`config.mk`:
```
export PLATFORM = ihp-sg13g2
export DESIGN_NAME = conv_window_feeder_flat
export DESIGN_NICKNAME = d
export VERILOG_FILES = /design/src/rtl/conv_pkg.sv /design/src/rtl/conv_window_feeder_if.sv /design/src/rtl/conv_skid_reg.sv /design/src/rtl/conv_window_feeder.sv /design/src/flat_wrapper.sv
export SDC_FILE = /design/constraint.sdc
export NUM_CORES = 1
export LEC_CHECK = 0
export BUFFER_PORTS_ARGS = -buffer_cell sg13g2_buf_2
export CORE_MARGIN = 25
export CORE_UTILIZATION = 49
export DETAILED_ROUTE_END_ITERATION = 8
export PLACE_DENSITY = 0.77
export REMOVE_ABC_BUFFERS = 1
export SLEW_MARGIN = 20
export SYNTH_ARGS = -nofsm -noshare
export SYNTH_HDL_FRONTEND = slang
export SYNTH_SLANG_ARGS = --single-unit
```
`constraint.sdc`:
```
create_clock -name clk -period 1 [get_ports clk]
set_input_delay 0.2 -clock clk [delete_from_list [all_inputs] [get_ports clk]]
set_output_delay 0.2 -clock clk [all_outputs]
set_load 0.01 [all_outputs]
```
`src/rtl/conv_pkg.sv`:
```
// Shared definitions for the convolution datapath: element widths, kernel size,
// default image geometry and the FIFO word layout used by producer and consumer.
package conv_pkg;
    localparam int PIXEL_WIDTH    = 8;
    localparam int WEIGHT_WIDTH   = 8;
    localparam int KERNEL         = 3;
    localparam int IMG_W_DEFAULT  = 32;
    localparam int IMG_H_DEFAULT  = 32;
    localparam int IMG_AW_DEFAULT = 10;

    // FIFO word: pixel in the MSBs, weight in the LSBs
    typedef struct packed {
        logic [PIXEL_WIDTH-1:0]  pixel;
        logic [WEIGHT_WIDTH-1:0] weight;
    } fifo_word_t;
endpackage

```
`src/rtl/conv_window_feeder_if.sv`:
```
// FIFO write port plus image/weight SRAM read ports of the window feeder.
interface conv_window_feeder_if import conv_pkg::*; #(
    parameter int PIXEL_W  = PIXEL_WIDTH,
    parameter int WEIGHT_W = WEIGHT_WIDTH,
    parameter int IMG_AW   = IMG_AW_DEFAULT
);
    logic                         fifo_full;
    logic                         fifo_write;
    logic [PIXEL_W+WEIGHT_W-1:0]  fifo_wdata;
    logic                         img_rd;
    logic [IMG_AW-1:0]            img_addr;
    logic [PIXEL_W-1:0]           img_rdata;
    logic [3:0]                   w_addr;
    logic [WEIGHT_W-1:0]          w_rdata;

    modport master (
        input  fifo_full, img_rdata, w_rdata,
        output fifo_write, fifo_wdata, img_rd, img_addr, w_addr
    );

    modport slave (
        output fifo_full, img_rdata, w_rdata,
        input  fifo_write, fifo_wdata, img_rd, img_addr, w_addr
    );
endinterface

```
`src/rtl/conv_skid_reg.sv`:
```
// One-entry hold register: captures the returning pair when the FIFO is full and
// releases it first once the FIFO can accept a write again.
module conv_skid_reg #(
    parameter int WIDTH = 16
) (
    input  logic             clk,
    input  logic             reset,
    input  logic             in_valid,
    input  logic [WIDTH-1:0] in_data,
    input  logic             full,
    output logic             out_valid,
    output logic [WIDTH-1:0] out_data,
    output logic             hold_valid
);
    logic [WIDTH-1:0] hold_data;

    always_ff @(posedge clk or negedge reset) begin
        if (!reset) begin
            hold_valid <= 1'b0;
            hold_data  <= '0;
        end else if (full) begin
            if (in_valid) begin
                hold_valid <= 1'b1;
                hold_data  <= in_data;
            end
        end else begin
            hold_valid <= 1'b0;
        end
    end

    // A held pair blocks new reads upstream, so hold and in_valid never coexist
    always_comb begin
        out_valid = (in_valid || hold_valid) && !full;
        out_data  = '0;
        if (out_valid)
            out_data = hold_valid ? hold_data : in_data;
    end
endmodule

```
`src/rtl/conv_window_feeder.sv`:
```
// Walks a 3x3 kernel over the image (valid padding, stride 1) and pushes one
// {pixel, weight} pair per FIFO write, nine pairs per output window.
module conv_window_feeder import conv_pkg::*; #(
    parameter int IMG_W    = IMG_W_DEFAULT,
    parameter int IMG_H    = IMG_H_DEFAULT,
    parameter int PIXEL_W  = PIXEL_WIDTH,
    parameter int WEIGHT_W = WEIGHT_WIDTH,
    parameter int IMG_AW   = IMG_AW_DEFAULT
) (
    input  logic                   clk,
    input  logic                   reset,
    input  logic                   start,
    conv_window_feeder_if.master   bus,
    output logic                   busy,
    output logic                   done
);
    localparam logic [1:0] IDLE  = 2'd0;
    localparam logic [1:0] RUN   = 2'd1;
    localparam logic [1:0] DRAIN = 2'd2;
    localparam logic [1:0] DONE  = 2'd3;

    localparam int CW = $clog2(IMG_W);
    localparam int RW = $clog2(IMG_H);
    localparam logic [1:0]    KMAX = 2'(KERNEL - 1);
    localparam logic [CW-1:0] CMAX = CW'(IMG_W - KERNEL);
    localparam logic [RW-1:0] RMAX = RW'(IMG_H - KERNEL);

    logic [1:0]    state;
    logic [1:0]    kx, ky;
    logic [CW-1:0] col;
    logic [RW-1:0] row;
    logic          in_flight;
    logic          hold_valid;
    logic          start_acc;
    logic          rd_issue;
    logic          last_read;

    always_comb begin
        start_acc = (state == IDLE) && start;
        rd_issue  = (state == RUN) && !bus.fifo_full && !hold_valid;
        last_read = rd_issue && (row == RMAX) && (col == CMAX) && (ky == KMAX) && (kx == KMAX);
    end

    always_ff @(posedge clk or negedge reset) begin
        if (!reset) begin
            state     <= IDLE;
            in_flight <= 1'b0;
        end else begin
            in_flight <= rd_issue;
            case (state)
                IDLE:    if (start) state <= RUN;
                RUN:     if (last_read) state <= DRAIN;
                DRAIN:   if (!in_flight && !hold_valid) state <= DONE;
                default: state <= IDLE;
            endcase
        end
    end

    // The final read wraps every counter back to zero, leaving them cleared for the next frame
    always_ff @(posedge clk or negedge reset) begin
        if (!reset) begin
            kx  <= '0;
            ky  <= '0;
            col <= '0;
            row <= '0;
        end else if (start_acc) begin
            kx  <= '0;
            ky  <= '0;
            col <= '0;
            row <= '0;
        end else if (rd_issue) begin
            if (kx == KMAX) begin
                kx <= '0;
                if (ky == KMAX) begin
                    ky <= '0;
                    if (col == CMAX) begin
                        col <= '0;
                        row <= (row == RMAX) ? '0 : row + RW'(1);
                    end else begin
                        col <= col + CW'(1);
                    end
                end else begin
                    ky <= ky + 2'd1;
                end
            end else begin
                kx <= kx + 2'd1;
            end
        end
    end

    always_comb begin
        bus.img_rd   = rd_issue;
        bus.img_addr = IMG_AW'((32'(row) + 32'(ky)) * 32'(IMG_W) + 32'(col) + 32'(kx));
        bus.w_addr   = 4'(ky) * 4'(KERNEL) + 4'(kx);
        busy         = (state == RUN) || (state == DRAIN);
        done         = (state == DONE);
    end

    conv_skid_reg #(
        .WIDTH(PIXEL_W + WEIGHT_W)
    ) u_skid (
        .clk       (clk),
        .reset     (reset),
        .in_valid  (in_flight),
        .in_data   ({bus.img_rdata, bus.w_rdata}),
        .full      (bus.fifo_full),
        .out_valid (bus.fifo_write),
        .out_data  (bus.fifo_wdata),
        .hold_valid(hold_valid)
    );
endmodule

```
`src/flat_wrapper.sv`:
```
// flat-port wrapper written by rule: the top's interface ports become plain ports
module conv_window_feeder_flat import conv_pkg::*;
#(
    parameter int IMG_W    = IMG_W_DEFAULT,
    parameter int IMG_H    = IMG_H_DEFAULT,
    parameter int PIXEL_W  = PIXEL_WIDTH,
    parameter int WEIGHT_W = WEIGHT_WIDTH,
    parameter int IMG_AW   = IMG_AW_DEFAULT
)
  (clk, reset, start, busy, done, bus_fifo_full, bus_img_rdata, bus_w_rdata, bus_fifo_write, bus_fifo_wdata, bus_img_rd, bus_img_addr, bus_w_addr);
  conv_window_feeder_if #(.PIXEL_W(PIXEL_W), .WEIGHT_W(WEIGHT_W), .IMG_AW(IMG_AW)) bus_i ();
  input  logic clk;
  input  logic reset;
  input  logic start;
  output logic busy;
  output logic done;
  input wire logic [$bits(bus_i.fifo_full)-1:0] bus_fifo_full;
  input wire logic [$bits(bus_i.img_rdata)-1:0] bus_img_rdata;
  input wire logic [$bits(bus_i.w_rdata)-1:0] bus_w_rdata;
  output wire logic [$bits(bus_i.fifo_write)-1:0] bus_fifo_write;
  output wire logic [$bits(bus_i.fifo_wdata)-1:0] bus_fifo_wdata;
  output wire logic [$bits(bus_i.img_rd)-1:0] bus_img_rd;
  output wire logic [$bits(bus_i.img_addr)-1:0] bus_img_addr;
  output wire logic [$bits(bus_i.w_addr)-1:0] bus_w_addr;
  assign bus_i.fifo_full = bus_fifo_full;
  assign bus_i.img_rdata = bus_img_rdata;
  assign bus_i.w_rdata = bus_w_rdata;
  assign bus_fifo_write = bus_i.fifo_write;
  assign bus_fifo_wdata = bus_i.fifo_wdata;
  assign bus_img_rd = bus_i.img_rd;
  assign bus_img_addr = bus_i.img_addr;
  assign bus_w_addr = bus_i.w_addr;
  conv_window_feeder #(.IMG_W(IMG_W), .IMG_H(IMG_H), .PIXEL_W(PIXEL_W), .WEIGHT_W(WEIGHT_W), .IMG_AW(IMG_AW)) u_core (.clk(clk), .reset(reset), .start(start), .bus(bus_i), .busy(busy), .done(done));
endmodule
```
==> results of run 1 <==
## synthesized netlist by cell type (all sizes together)
library cell | count | area (um^2)
a21o | 3 | 38.10
a21oi | 27 | 244.9
a22oi | 2 | 21.70
and2 | 4 | 36.29
and3 | 2 | 25.40
buf | 14 | 119.8
dfrbpq | 34 | 1666
inv | 9 | 48.99
mux2 | 18 | 326.6
nand2 | 14 | 105.2
nand2b | 8 | 72.58
nand3 | 5 | 45.36
nand3b | 1 | 12.70
nand4 | 3 | 32.66
nor2 | 24 | 174.2
nor2b | 26 | 235.9
nor3 | 6 | 61.69
nor4 | 3 | 43.55
o21ai | 14 | 127.0
or2 | 4 | 36.29
or3 | 3 | 38.10
or4 | 1 | 14.52
xnor2 | 9 | 130.6
xor2 | 7 | 101.6
## power by group through the flow
stage,combinational [mW],sequential [mW],clock (mW)
2_1_floorplan,0.524,2.28,0
6_report,1.75,2.22,0.707
3_3_place_gp,1.09,2.20,0
3_5_place_dp,1.11,2.21,0
5_1_grt,1.85,2.23,0.764
4_1_cts,1.37,2.19,0.692
## critical path, stage by stage (launching register included)
cell and delay, ps:
sg13g2_dfrbpq_2 200, sg13g2_buf_8 80, sg13g2_buf_16 70, sg13g2_nand2b_1 120, sg13g2_nor4_2 200, sg13g2_buf_4 180, sg13g2_buf_1 80, sg13g2_buf_1 70
sg13g2_nand4_1 140, sg13g2_a21oi_1 130
## cells by family (layout without fill, tap and decap cells)
| kind of cell | count (synthesis) | in the layout | synth area share |
|---|---|---|---|
| DFF | 34 | 34 | 0.4431 |
| muxes | 18 | 18 | 0.08687 |
| and+or+nand+nor | 104 | 104 | 0.2486 |
| AOI/OAI and AO/OA | 46 | 46 | 0.1148 |
| xor gates and xnor gates | 16 | 16 | 0.06178 |
| buffers and inverters | 23 | 173 | 0.04489 |
## registers in the layout, summed over array words and instances, names as in the netlist
name / count
u_core.u_skid.hold_data: 16
u_core.col: 5
u_core.kx: 2
u_core.u_skid.hold_valid: 1
u_core.in_flight: 1
u_core.row: 5
u_core.ky: 2
u_core.state: 2
## layer usage
| layer | part of all wire | wire length (um) |
|---|---|---|
| Metal2 | 0.56 | 5977 |
| Metal3 | 0.36 | 3848 |
| Metal4 | 0.072 | 758 |
| Metal5 | 0 | 0 |
## through the flow
| stage | cells | hold WS, ps | util | TNS, ps |
|---|---|---|---|---|
| 2_1_floorplan | 227 | 290.1 | - | -7594 |
| 3_3_place_gp | 353 | 309.1 | 0.6484 | -1646 |
| 3_5_place_dp | 353 | 311.8 | 0.6484 | -2544 |
| 4_1_cts | 386 | 164.7 | 0.7346 | -7460 |
| 5_1_grt | 391 | 153.5 | 0.7790 | -14350 |
| 6_report | 391 | 169.3 | 0.7790 | -10960 |
## worst max path at each step
stage | cells after the start | slack (ps) | endpoint | startpoint
2_1_floorplan | 5 | -480 | u_core.row[1]$_DFFE_PN0P_ | u_core.u_skid.hold_valid$_DFFE_PN0P_
3_3_place_gp | 8 | -120 | u_core.state[0]$_DFFE_PN0P_ | bus_fifo_full
3_5_place_dp | 8 | -170 | u_core.state[0]$_DFFE_PN0P_ | bus_fifo_full
4_1_cts | 7 | -340 | bus_img_addr[9] | u_core.ky[1]$_DFFE_PN0P_
5_1_grt | 7 | -480 | bus_img_addr[9] | u_core.kx[1]$_DFFE_PN0P_
6_report | 9 | -410 | u_core.row[2]$_DFFE_PN0P_ | u_core.kx[0]$_DFFE_PN0P_
## what timing repair did
action,in CTS,in global routing
pin swaps,33,21
gates resized for setup,67,35
setup endpoints to repair,44,50
setup buffers,18,10
## cell type report
type / instances / area share
Clock buffer: 9 / 0.02321
Sequential cell: 34 / 0.2979
Clock inverter: 6 / 0.005803
Timing Repair Buffer: 149 / 0.2934
Inverter: 9 / 0.009994
Multi-Input combinational cell: 184 / 0.3698
==> results.txt, run 1 <==
----------------------------------------------------
[Status]
  Outcome ... complete, but fails checks
  Failing checks ... negative setup slack

[Timing]
  Final min period ... between 1000 and 1500 ps
  Worst setup margin ... -413.6 ps
  Worst slew margin relative to its limit ... 0.8652
  Final setup skew ... just over 10 ps
  Number of max-fanout violations in the final report ... 0
  Final setup violation count ... 48
  Slew of the pin with the lowest slew margin ... about 340 ps
  Final number of max-transition violations ... 0
  Post-route fraction of the period consumed by the critical path ... 1.414
  Setup repair after global routing missed its margin ... yes
  FMAX ... roughly 710 MHz
  Final number of hold-violating endpoints ... 0

[Routing]
  Routed vias/inst ... ~5.9
  Number of optimization iterations in the first detailed-route pass ... 4
  Routed length per instance ... roughly 27 um
  Remaining antenna violation count after routing ... 0
  Residual DRC ... 0
  Overall via count from detail_route ... around 2300
  Post-Route WL ... between 10000 and 15000 um
  DRT iter0 DRCs ... about 240

[Clock network]
  Clock Pin Slew Worst Setup and Hold Paths ... roughly 40 ps
  Clock latency reported for the late side of the worst-skew pair ... approximately 230 ps
  CTS Buf Count ... 9
  Number of levels in the clock H-tree ... 3
  Clock Tree Buf Depth ... 2
  Clock Root Buffer ... sg13g2_buf_4
  CTS tree ... built
  Post-CTS Hold Fix Bufs ... 0
  TritonCTS Sinks ... 34

[Floorplan]
  Floorplan die area ... between 0.015 and 0.02 mm^2
  Starting utilization of the core area ... 0.5203
  Core Footprint ... approximately 0.0072 mm^2
  Overall die height ... ~140 um
  Total number of tap cells ... 0
  Site row count ... 22
  DIE WIDTH ... between 100 and 150 um
  Boundary pin count ... 54

[Final layout]
  Share of post-route cells with drive strength above 1 ... 0.3785
  Register area ... roughly 0.0017 mm^2
  Highest-count cells in the layout ignoring fill and taps ... sg13g2_buf_2, sg13g2_buf_1, sg13g2_dfrbpq_1
  Number of inserted filler cells in the final layout ... 276
  Finished layout cell area ... 0.005628 mm^2
  Synth-to-Final Area Change ... 49.71%
  Commonest non-fill, non-tap cell in the layout ... sg13g2_buf_2
  Net count reported at finish ... ~410
  Diodes inserted ... 0
  Multi-input gate area ... between 0.002 and 0.0025 mm^2

[Setup path]
  Endpoint kind of the worst setup timing path ... flop
  Startpoint type of the worst setup path ... flop
  Number of cells traversed by the worst register-to-register path ... 9
  Crit Path Max Fanout ... 7
  Critical setup path kind ... flop to flop
  Register-to-register path setup slack ... -410 ps
  Arrival time of data at the critical path endpoint ... approximately 1500 ps
  Startpoint of the lowest-slack register-to-register path ... u_core.kx[0]$_DFFE_PN0P_
  R2r endpoint ... u_core.row[2]$_DFFE_PN0P_
  Worst EP required ... approximately 1100 ps

[Placement]
  DP HPWL ... 6197 um
  Instance area after placement ... around 0.0047 mm^2
  Place WS ... -165.5 ps
  Final weighted congestion of routability-driven global placement ... just under 0.5
  Number of buffers inserted by port buffering ... 53

[Global routing]
  Grt Metal3 use ... 0.08639
  GRT Overall Usage ... 0.06494
  Pin count of the biggest net entering global routing ... 9
  Vias in the first global route ... around 2100
  Global-route layer with the greatest usage ... Metal2
  Metal4 usage ... 0
  Fraction of Metal2 tracks used by global routing ... 0.1848
  Number of antenna violations at the first check in global routing ... 0
  GRT overflow ... 0
  Global-route wire length before repair ... approximately 14000 um

[Power and ir drop]
  Share of power burned in the clock network ... 0.151
  Internal Dissipation ... about 3.5 mW
  Worst ir drop on vdd ... 12.94 mV
  Fraction of power consumed by combinational cells ... 0.374
  Pwr/cell area ... around 830 mW/mm^2
  Switching power ... between 1 and 1.5 mW
  Sequential share of power ... 0.475
  Net switching share of the total power ... 0.2597
  LEAKAGE ... 155.8 nW
  Total power after layout ... 4.671 mW

[Logic synthesis]
  Total of warnings raised by yosys ... 1
  Post-synthesis sequential area ratio ... 0.4431
  Post-Syn Area ... between 0.003 and 0.004 mm^2
  Flop and latch count out of synthesis ... 34
  Unique masters post-synth ... 29
  Per-instance average area after synthesis ... 15.60 um^2
  Mapped Cells ... around 240

[Min path]
  Hold Path Depth ... 2
  Startpoint of the lowest-slack hold path ... bus_w_rdata[0]
  Class of the tightest hold or removal check ... input port to flop
  Hold Crit Endpoint ... u_core.u_skid.hold_data[0]$_DFFE_PN0P_

[Job]
  MaxCap Viol Count ... 0

----------------------------------------------------
Note: power is estimated with default switching activity, not from simulation.
==> run 2: changes to the inputs <==
--- a/config.mk
+++ b/config.mk
@@ -5,7 +5,9 @@
 export SDC_FILE = /design/constraint.sdc
 export NUM_CORES = 1
 export LEC_CHECK = 0
+export ABC_AREA = 1
 export BUFFER_PORTS_ARGS = -buffer_cell sg13g2_buf_2
+export CORE_ASPECT_RATIO = 1.2
 export CORE_MARGIN = 25
 export CORE_UTILIZATION = 49
 export DETAILED_ROUTE_END_ITERATION = 8
==> run 2 against run 1 <==
Against the previous run:
- the flow still finishes with violations (negative setup slack)
- count of clock-buffer cells in the layout is the same
- wire length is 0.73% lower
- sequential cell count unchanged
- combinational power increased by 14%
- highest routed layer unchanged
==> results.txt, run 2 <==
----------------------------------------------------
[Status]
  Outcome ... complete, but fails checks (unchanged)
  Failing checks ... negative setup slack (unchanged)

[Routing]
  Sum of Metal4 wire segment lengths after detailed routing ... 576 um (was 758 um)
  Routed length per instance ... 25.82 um (was 27.07 um)
  DRT iter0 DRCs ... 152 (was 243)
  Routed length on Metal3 ... 3919 um (was 3848 um)
  Number of optimization iterations in the first detailed-route pass ... 4 (unchanged)
  Wire length on Metal2 ... 6011 um (was 5977 um)
  Overall via count from detail_route ... 2346 (was 2321)
  Routed vias/inst ... 5.764 (was 5.936)
  Remaining antenna violation count after routing ... 0 (unchanged)
  Residual DRC ... 0 (unchanged)
  Post-Route WL ... 10510 um (was 10580 um)

[Final layout]
  Share of post-route cells with drive strength above 1 ... 0.4545 (was 0.3785)
  Flip-flop count of the largest register, all copies and words added ... 16 (unchanged)
  Diodes inserted ... 0 (unchanged)
  Highest-count cells in the layout ignoring fill and taps ... sg13g2_buf_2, sg13g2_buf_1, sg13g2_nand2_1 (was sg13g2_buf_2, sg13g2_buf_1, sg13g2_dfrbpq_1)
  Number of inserted filler cells in the final layout ... 255 (was 276)
  Synth-to-Final Area Change ... 57.83% (was 49.71%)
  Biggest registers after layout ... u_core.u_skid.hold_data: 16 flops, u_core.col: 5 flops, u_core.row: 5 flops (unchanged)
  Largest Register ... u_core.u_skid.hold_data (unchanged)
  Commonest non-fill, non-tap cell in the layout ... sg13g2_buf_2 (unchanged)
  Net count reported at finish ... 423 (was 407)
  Final core area utilization ... 0.8216 (was 0.7790)

[Clock network]
  Clock latency reported for the late side of the worst-skew pair ... 230 ps (about the same)
  TritonCTS Sinks ... 34 (unchanged)
  Clock Pin Slew Worst Setup and Hold Paths ... 40 ps (about the same)
  CTS tree ... built (unchanged)
  Clock Root Buffer ... sg13g2_buf_4 (unchanged)
  CTS Buf Count ... 9 (unchanged)
  Post-CTS Hold Fix Bufs ... 0 (unchanged)
  Number of levels in the clock H-tree ... 3 (unchanged)
  Clock Tree Buf Depth ... 2 (unchanged)

[Logic synthesis]
  Main synth FF type ... sg13g2_dfrbpq_1 (unchanged)
  Cell types with the largest area share after synthesis ... sg13g2_dfrbpq_1, sg13g2_nand2_1, sg13g2_mux2_1, sg13g2_a21oi_1, sg13g2_xnor2_1 (was sg13g2_dfrbpq_1, sg13g2_mux2_1, sg13g2_a21oi_1, sg13g2_nor2b_1, sg13g2_nor2_1)
  Unique masters post-synth ... 22 (was 29)
  Most common library cells after synthesis ... sg13g2_nand2_1, sg13g2_dfrbpq_1, sg13g2_inv_1 (was sg13g2_dfrbpq_1, sg13g2_a21oi_1, sg13g2_nor2b_1)
  Portion of synthesized cell area occupied by the leading cell type ... 0.4480 (was 0.4431)
  Most frequently used cell type in the post-synthesis netlist ... sg13g2_nand2_1 (was sg13g2_dfrbpq_1)
  Mapped Cells ... 257 (was 241)
  Flop and latch count out of synthesis ... 34 (unchanged)
  Post-synthesis sequential area ratio ... 0.4480 (was 0.4431)
  Post-Syn Area ... 0.003718 mm^2 (was 0.003759 mm^2)
  Per-instance average area after synthesis ... 14.47 um^2 (was 15.60 um^2)
  Cell taking the most area after synthesis ... sg13g2_dfrbpq_1 (unchanged)
  Total of warnings raised by yosys ... 1 (unchanged)

[Timing]
  FMAX ... 669.8 MHz (was 707.4 MHz)
  Worst slew margin relative to its limit ... 0.8931 (was 0.8652)
  Final setup skew ... 6.356 ps (was 10.24 ps)
  Final number of hold-violating endpoints ... 0 (unchanged)
  Post-route fraction of the period consumed by the critical path ... 1.493 (was 1.414)
  Slew of the pin with the lowest slew margin ... 268.1 ps (was 337.9 ps)
  Worst setup margin ... -492.9 ps (was -413.6 ps)
  Number of max-fanout violations in the final report ... 0 (unchanged)
  Final setup violation count ... 42 (was 48)
  Setup repair after global routing missed its margin ... yes (unchanged)
  WHS ... 172.7 ps (was 169.3 ps)
  Final number of max-transition violations ... 0 (unchanged)
  Final min period ... 1493 ps (was 1414 ps)
  Total negative slack for setup checks ... -7822 ps (was -10960 ps)

[Global routing]
  GRT overflow ... 0 (unchanged)
  GRT Overall Usage ... 0.07356 (was 0.06494)
  Pin count of the biggest net entering global routing ... 9 (unchanged)
  Vias in the first global route ... 2241 (was 2141)
  Global-route wire length before repair ... 15260 um (was 14020 um)
  Number of antenna violations at the first check in global routing ... 0 (unchanged)

[Setup path]
  Startpoint type of the worst setup path ... flop (unchanged)
  Critical setup path kind ... flop to output port (was flop to flop)
  Worst path max stage delay ... 200 ps (about the same)
  Endpoint kind of the worst setup timing path ... output port (was flop)
  Worst EP required ... 800 ps (was 1080 ps)
  Worst path cell trace ... nand2_2, o21ai_1, nand3_1, nor3_2, nand3_1, nand2_1, nand2_1, nand2_1, buf_2 (was buf_8, buf_16, nand2b_1, nor4_2, buf_4, buf_1, buf_1, nand4_1, a21oi_1)
  Cell at the slowest stage of the critical path ... sg13g2_dfrbpq_1 (was sg13g2_dfrbpq_2)
  Crit Path Max Fanout ... 3 (was 7)
  Arrival time of data at the critical path endpoint ... 1290 ps (was 1500 ps)
  Most used cell, CP ... sg13g2_nand2_1 (was sg13g2_buf_1)

[Floorplan]
  Starting utilization of the core area ... 0.5206 (was 0.5203)
  Overall die height ... 145.4 um (was 137.6 um)
  Total number of tap cells ... 0 (unchanged)
  DIE WIDTH ... 129.5 um (was 137.6 um)
  Core Footprint ... 0.007141 mm^2 (was 0.007225 mm^2)
  Site row count ... 24 (was 22)
  Boundary pin count ... 54 (unchanged)
  Floorplan die area ... 0.01883 mm^2 (was 0.01893 mm^2)

[Placement]
  Place WS ... -176.0 ps (was -165.5 ps)
  Final weighted congestion of routability-driven global placement ... 0.5102 (was 0.4806)
  Number of buffers inserted by port buffering ... 53 (unchanged)
  DP HPWL ... 6672 um (was 6197 um)

[Power and ir drop]
  Worst ir drop on vdd ... 8.580 mV (was 12.94 mV)
  Total power after layout ... 5.047 mW (was 4.671 mW)
  LEAKAGE ... 143.2 nW (was 155.8 nW)
  Pwr/cell area ... 860.1 mW/mm^2 (was 829.9 mW/mm^2)

[Job]
  MaxCap Viol Count ... 0 (unchanged)

[Min path]
  Class of the tightest hold or removal check ... input port to flop (unchanged)

----------------------------------------------------
[run 2: logic make-up (layout without fill, tap and decap cells)]
group	after synthesis	count (layout)	synth area share
xor+xnor	19	19	0.07418
buf+inv	40	190	0.06833
simple gates	105	105	0.2255
compound gates	43	43	0.1059
flops	34	34	0.4480
mux	16	16	0.07809
[run 2: power by group]
part	switching, mW	internal [mW]
combinational	0.999	1.00
clock	0.342	0.347
sequential	0.147	2.21
total	1.49	3.56
[run 2: stage by stage]
stage	cells	instance area (um^2)
final	407	5868
after global routing	407	5868
after CTS	396	5494
after detailed placement	368	4667
after global placement	368	4667
after floorplan	250	3643
[run 2: layout make-up]
class / instances / area [um^2] / area share
Clock buffer: 9 / 130.6 / 0.02226
Sequential cell: 34 / 1684 / 0.2870
Clock inverter: 6 / 32.66 / 0.005566
Multi-Input combinational cell: 183 / 2065 / 0.3519
Timing Repair Buffer: 142 / 1706 / 0.2907
Inverter: 33 / 250.4 / 0.04267
[run 2: repair_timing]
| item | in CTS | in global routing |
|---|---|---|
| gates resized for setup | 104 | 45 |
| pin swaps | 16 | 14 |
| endpoints found under the setup margin | 46 | 48 |
| setup buffers | 13 | 14 |
[run 2: layer usage]
layer | track usage | vias up | share of wire
Metal4 | 0.001674 | 0 | 0.055
Metal3 | 0.09753 | 95 | 0.37
Metal5 | 0 | - | 0
Metal2 | 0.2052 | 1087 | 0.57
Metal1 | - | 1164 | -
[run 2: final timing paths]
kind / from / to / slack, ps / cells past startpoint
max: u_core.kx[0]$_DFFE_PN0P_ / bus_img_addr[9] / -490 / 9
min: bus_img_rdata[6] / u_core.u_skid.hold_data[14]$_DFFE_PN0P_ / 170 / 2
max reg2reg: u_core.u_skid.hold_valid$_DFFE_PN0P_ / u_core.col[1]$_DFFE_PN0P_ / -200 / 11
min reg2reg: u_core.u_skid.hold_data[1]$_DFFE_PN0P_ / u_core.u_skid.hold_data[1]$_DFFE_PN0P_ / 330 / 1
max in group asynchronous: reset / u_core.kx[0]$_DFFE_PN0P_ / 480 / 2
min in group asynchronous: reset / u_core.ky[0]$_DFFE_PN0P_ / 230 / 1
[run 2: worst max-delay path, delay by kind of cell, from the launching register on]
| family | cells | cell delay, ps |
|---|---|---|
| compound gates | 1 | 130 |
| buf+inv | 1 | 80 |
| flops | 1 | 200 |
| simple gates | 7 | 650 |
==> run 3: changes to the inputs <==
--- a/config.mk
+++ b/config.mk
@@ -17,3 +17,4 @@
 export SYNTH_ARGS = -nofsm -noshare
 export SYNTH_HDL_FRONTEND = slang
 export SYNTH_SLANG_ARGS = --single-unit
+export TNS_END_PERCENT = 5
==> run 3 against run 2 <==
Against the previous run:
- the flow still finishes with violations (negative setup slack)
- clock skew shrank 4.4 ps
- cell area shrank 13%
- highest routed layer unchanged
- non-clock buffer count down 18
- clock power shrank 3%
- global-route usage down 1.2 points
==> results.txt, run 3 (same netlist as run 2, synthesis figures left out) <==
----------------------------------------------------
[Status]
  Outcome ... complete, but fails checks (unchanged)
  Failing checks ... negative setup slack (unchanged)

[Timing]
  Total negative slack for setup checks ... -6882 ps (was -7822 ps)
  Number of max-fanout violations in the final report ... 0 (unchanged)
  WHS ... 172.9 ps (was 172.7 ps)
  FMAX ... 685.4 MHz (was 669.8 MHz)
  Worst slew margin relative to its limit ... 0.9075 (was 0.8931)
  Final number of hold-violating endpoints ... 0 (unchanged)
  Setup repair after global routing missed its margin ... yes (unchanged)
  Final min period ... 1459 ps (was 1493 ps)
  Post-route fraction of the period consumed by the critical path ... 1.459 (was 1.493)
  Slew of the pin with the lowest slew margin ... 231.9 ps (was 268.1 ps)
  Final setup skew ... 1.940 ps (was 6.356 ps)
  Final setup violation count ... 41 (was 42)
  Final number of max-transition violations ... 0 (unchanged)
  Worst setup margin ... -459.0 ps (was -492.9 ps)

[Global routing]
  Number of antenna violations at the first check in global routing ... 0 (unchanged)
  Pin count of the biggest net entering global routing ... 9 (unchanged)
  GRT overflow ... 0 (unchanged)
  Vias in the first global route ... 2123 (was 2241)
  GRT Overall Usage ... 0.06150 (was 0.07356)
  Global-route wire length before repair ... 12970 um (was 15260 um)

[Job]
  MaxCap Viol Count ... 0 (unchanged)

[Floorplan]
  DIE WIDTH ... 129.5 um (unchanged)
  Starting utilization of the core area ... 0.5206 (unchanged)
  Overall die height ... 145.4 um (unchanged)
  Core Footprint ... 0.007141 mm^2 (unchanged)
  Floorplan die area ... 0.01883 mm^2 (unchanged)
  Site row count ... 24 (unchanged)
  Total number of tap cells ... 0 (unchanged)
  Boundary pin count ... 54 (unchanged)

[Final layout]
  Share of post-route cells with drive strength above 1 ... 0.3342 (was 0.4545)
  Register area ... 0.001682 mm^2 (was 0.001684 mm^2)
  Commonest non-fill, non-tap cell in the layout ... sg13g2_buf_2 (unchanged)
  Biggest registers after layout ... u_core.u_skid.hold_data: 16 flops, u_core.col: 5 flops, u_core.row: 5 flops (unchanged)
  Finished layout cell area ... 0.005122 mm^2 (was 0.005868 mm^2)
  Synth-to-Final Area Change ... 37.77% (was 57.83%)
  Post-Layout Cell Count ... 389 (was 407)
  Number of inserted filler cells in the final layout ... 357 (was 255)
  Highest-count cells in the layout ignoring fill and taps ... sg13g2_buf_2, sg13g2_nand2_1, sg13g2_buf_1 (was sg13g2_buf_2, sg13g2_buf_1, sg13g2_nand2_1)
  Net count reported at finish ... 405 (was 423)
  Diodes inserted ... 0 (unchanged)
  Flip-flop count of the largest register, all copies and words added ... 16 (unchanged)
  Multi-input gate area ... 0.001878 mm^2 (was 0.002065 mm^2)
  Largest Register ... u_core.u_skid.hold_data (unchanged)

[Power and ir drop]
  Share of power burned in the clock network ... 0.144 (was 0.137)
  Internal Dissipation ... 3.361 mW (was 3.558 mW)
  Pwr/cell area ... 909.4 mW/mm^2 (was 860.1 mW/mm^2)
  Total power after layout ... 4.658 mW (was 5.047 mW)
  Sequential share of power ... 0.501 (was 0.467)
  LEAKAGE ... 160.6 nW (was 143.2 nW)
  Worst ir drop on vdd ... 10.96 mV (was 8.580 mV)
  Switching power ... 1.297 mW (was 1.489 mW)
  Net switching share of the total power ... 0.2784 (was 0.2950)
  Fraction of power consumed by combinational cells ... 0.355 (was 0.397)

[Clock network]
  Number of levels in the clock H-tree ... 3 (unchanged)
  Post-CTS Hold Fix Bufs ... 0 (unchanged)
  CTS tree ... built (unchanged)
  Clock Tree Buf Depth ... 2 (unchanged)
  Clock Root Buffer ... sg13g2_buf_4 (unchanged)
  Clock Pin Slew Worst Setup and Hold Paths ... 40 ps (about the same)
  Clock latency reported for the late side of the worst-skew pair ... 220 ps (was 230 ps)
  TritonCTS Sinks ... 34 (unchanged)
  CTS Buf Count ... 9 (unchanged)

[Placement]
  DP HPWL ... 6672 um (unchanged)
  Dpl cells ... 368 (unchanged)
  Number of buffers inserted by port buffering ... 53 (unchanged)
  Final weighted congestion of routability-driven global placement ... 0.5102 (unchanged)
  Instance area after placement ... 0.004667 mm^2 (unchanged)

[Routing]
  Post-Route WL ... 8412 um (was 10510 um)
  DRT iter0 DRCs ... 103 (was 152)
  Number of optimization iterations in the first detailed-route pass ... 4 (unchanged)
  Remaining antenna violation count after routing ... 0 (unchanged)
  Residual DRC ... 0 (unchanged)
  Routed length per instance ... 21.62 um (was 25.82 um)
  Routed vias/inst ... 5.416 (was 5.764)
  Overall via count from detail_route ... 2107 (was 2346)

[Setup path]
  Critical setup path kind ... flop to output port (unchanged)
  Worst EP required ... 800 ps (about the same)
  Endpoint kind of the worst setup timing path ... output port (unchanged)
  Crit Path Max Fanout ... 3 (unchanged)
  Arrival time of data at the critical path endpoint ... 1260 ps (was 1290 ps)
  Startpoint type of the worst setup path ... flop (unchanged)

[Min path]
  Class of the tightest hold or removal check ... input port to flop (unchanged)

----------------------------------------------------
-- run 3: power by group through the flow --
stage,Clock [mW],Sequential (mW),Combinational (mW)
2_1_floorplan,0,2.36,0.718
3_5_place_dp,0,2.31,1.51
5_1_grt,0.746,2.35,1.84
3_3_place_gp,0,2.30,1.48
4_1_cts,0.687,2.31,1.62
6_report,0.672,2.33,1.65
-- run 3: area by class of cell --
class | count | area share
Timing Repair Buffer | 124 | 0.2338
Clock inverter | 6 | 0.006376
Multi-Input combinational cell | 183 | 0.3666
Clock buffer | 9 | 0.02550
Inverter | 33 | 0.03932
Sequential cell | 34 | 0.3284
-- run 3: repair_timing --
action	CTS	global route
setup endpoints to repair	46	47
pin swaps	3	7
gates resized for setup	36	26
setup buffers	2	4
-- run 3: stage by stage --
step                worst slack, ps  utilization
finish                       -459.0       0.7172
global route                 -551.0       0.7172
CTS                          -424.2       0.7002
detailed placement           -176.0       0.6535
global placement             -147.1       0.6535
floorplan                    -292.4            -
-- run 3: layer usage --
metal	track usage	vias to the layer above	routed length, um	part of all wire
Metal4	0	0	186	0.022
Metal5	0	-	0	0
Metal3	0.09227	40	3643	0.43
Metal1	-	1120	-	-
Metal2	0.1598	947	4582	0.54
-- run 3: final timing paths --
path,cells after the start,slack (ps),to,startpoint
max in group asynchronous,2,490,u_core.kx[0]$_DFFE_PN0P_,reset
worst min-delay path,2,170,u_core.u_skid.hold_data[8]$_DFFE_PN0P_,bus_img_rdata[0]
min in group asynchronous,1,240,u_core.ky[0]$_DFFE_PN0P_,reset
worst min register to register,1,320,u_core.u_skid.hold_data[15]$_DFFE_PN0P_,u_core.u_skid.hold_data[15]$_DFFE_PN0P_
worst max-delay path,8,-460,bus_img_addr[6],u_core.kx[1]$_DFFE_PN0P_
worst max register to register,11,-90,u_core.col[2]$_DFFE_PN0P_,u_core.kx[1]$_DFFE_PN0P_
-- run 3: worst max-delay path, cell delays in order (launching register included) --
cell and delay, ps:
sg13g2_dfrbpq_2 210, sg13g2_nor2_2 40, sg13g2_o21ai_1 130, sg13g2_nand3_1 140
sg13g2_buf_1 100, sg13g2_buf_2 80, sg13g2_o21ai_1 100, sg13g2_xnor2_1 110
sg13g2_buf_2 110
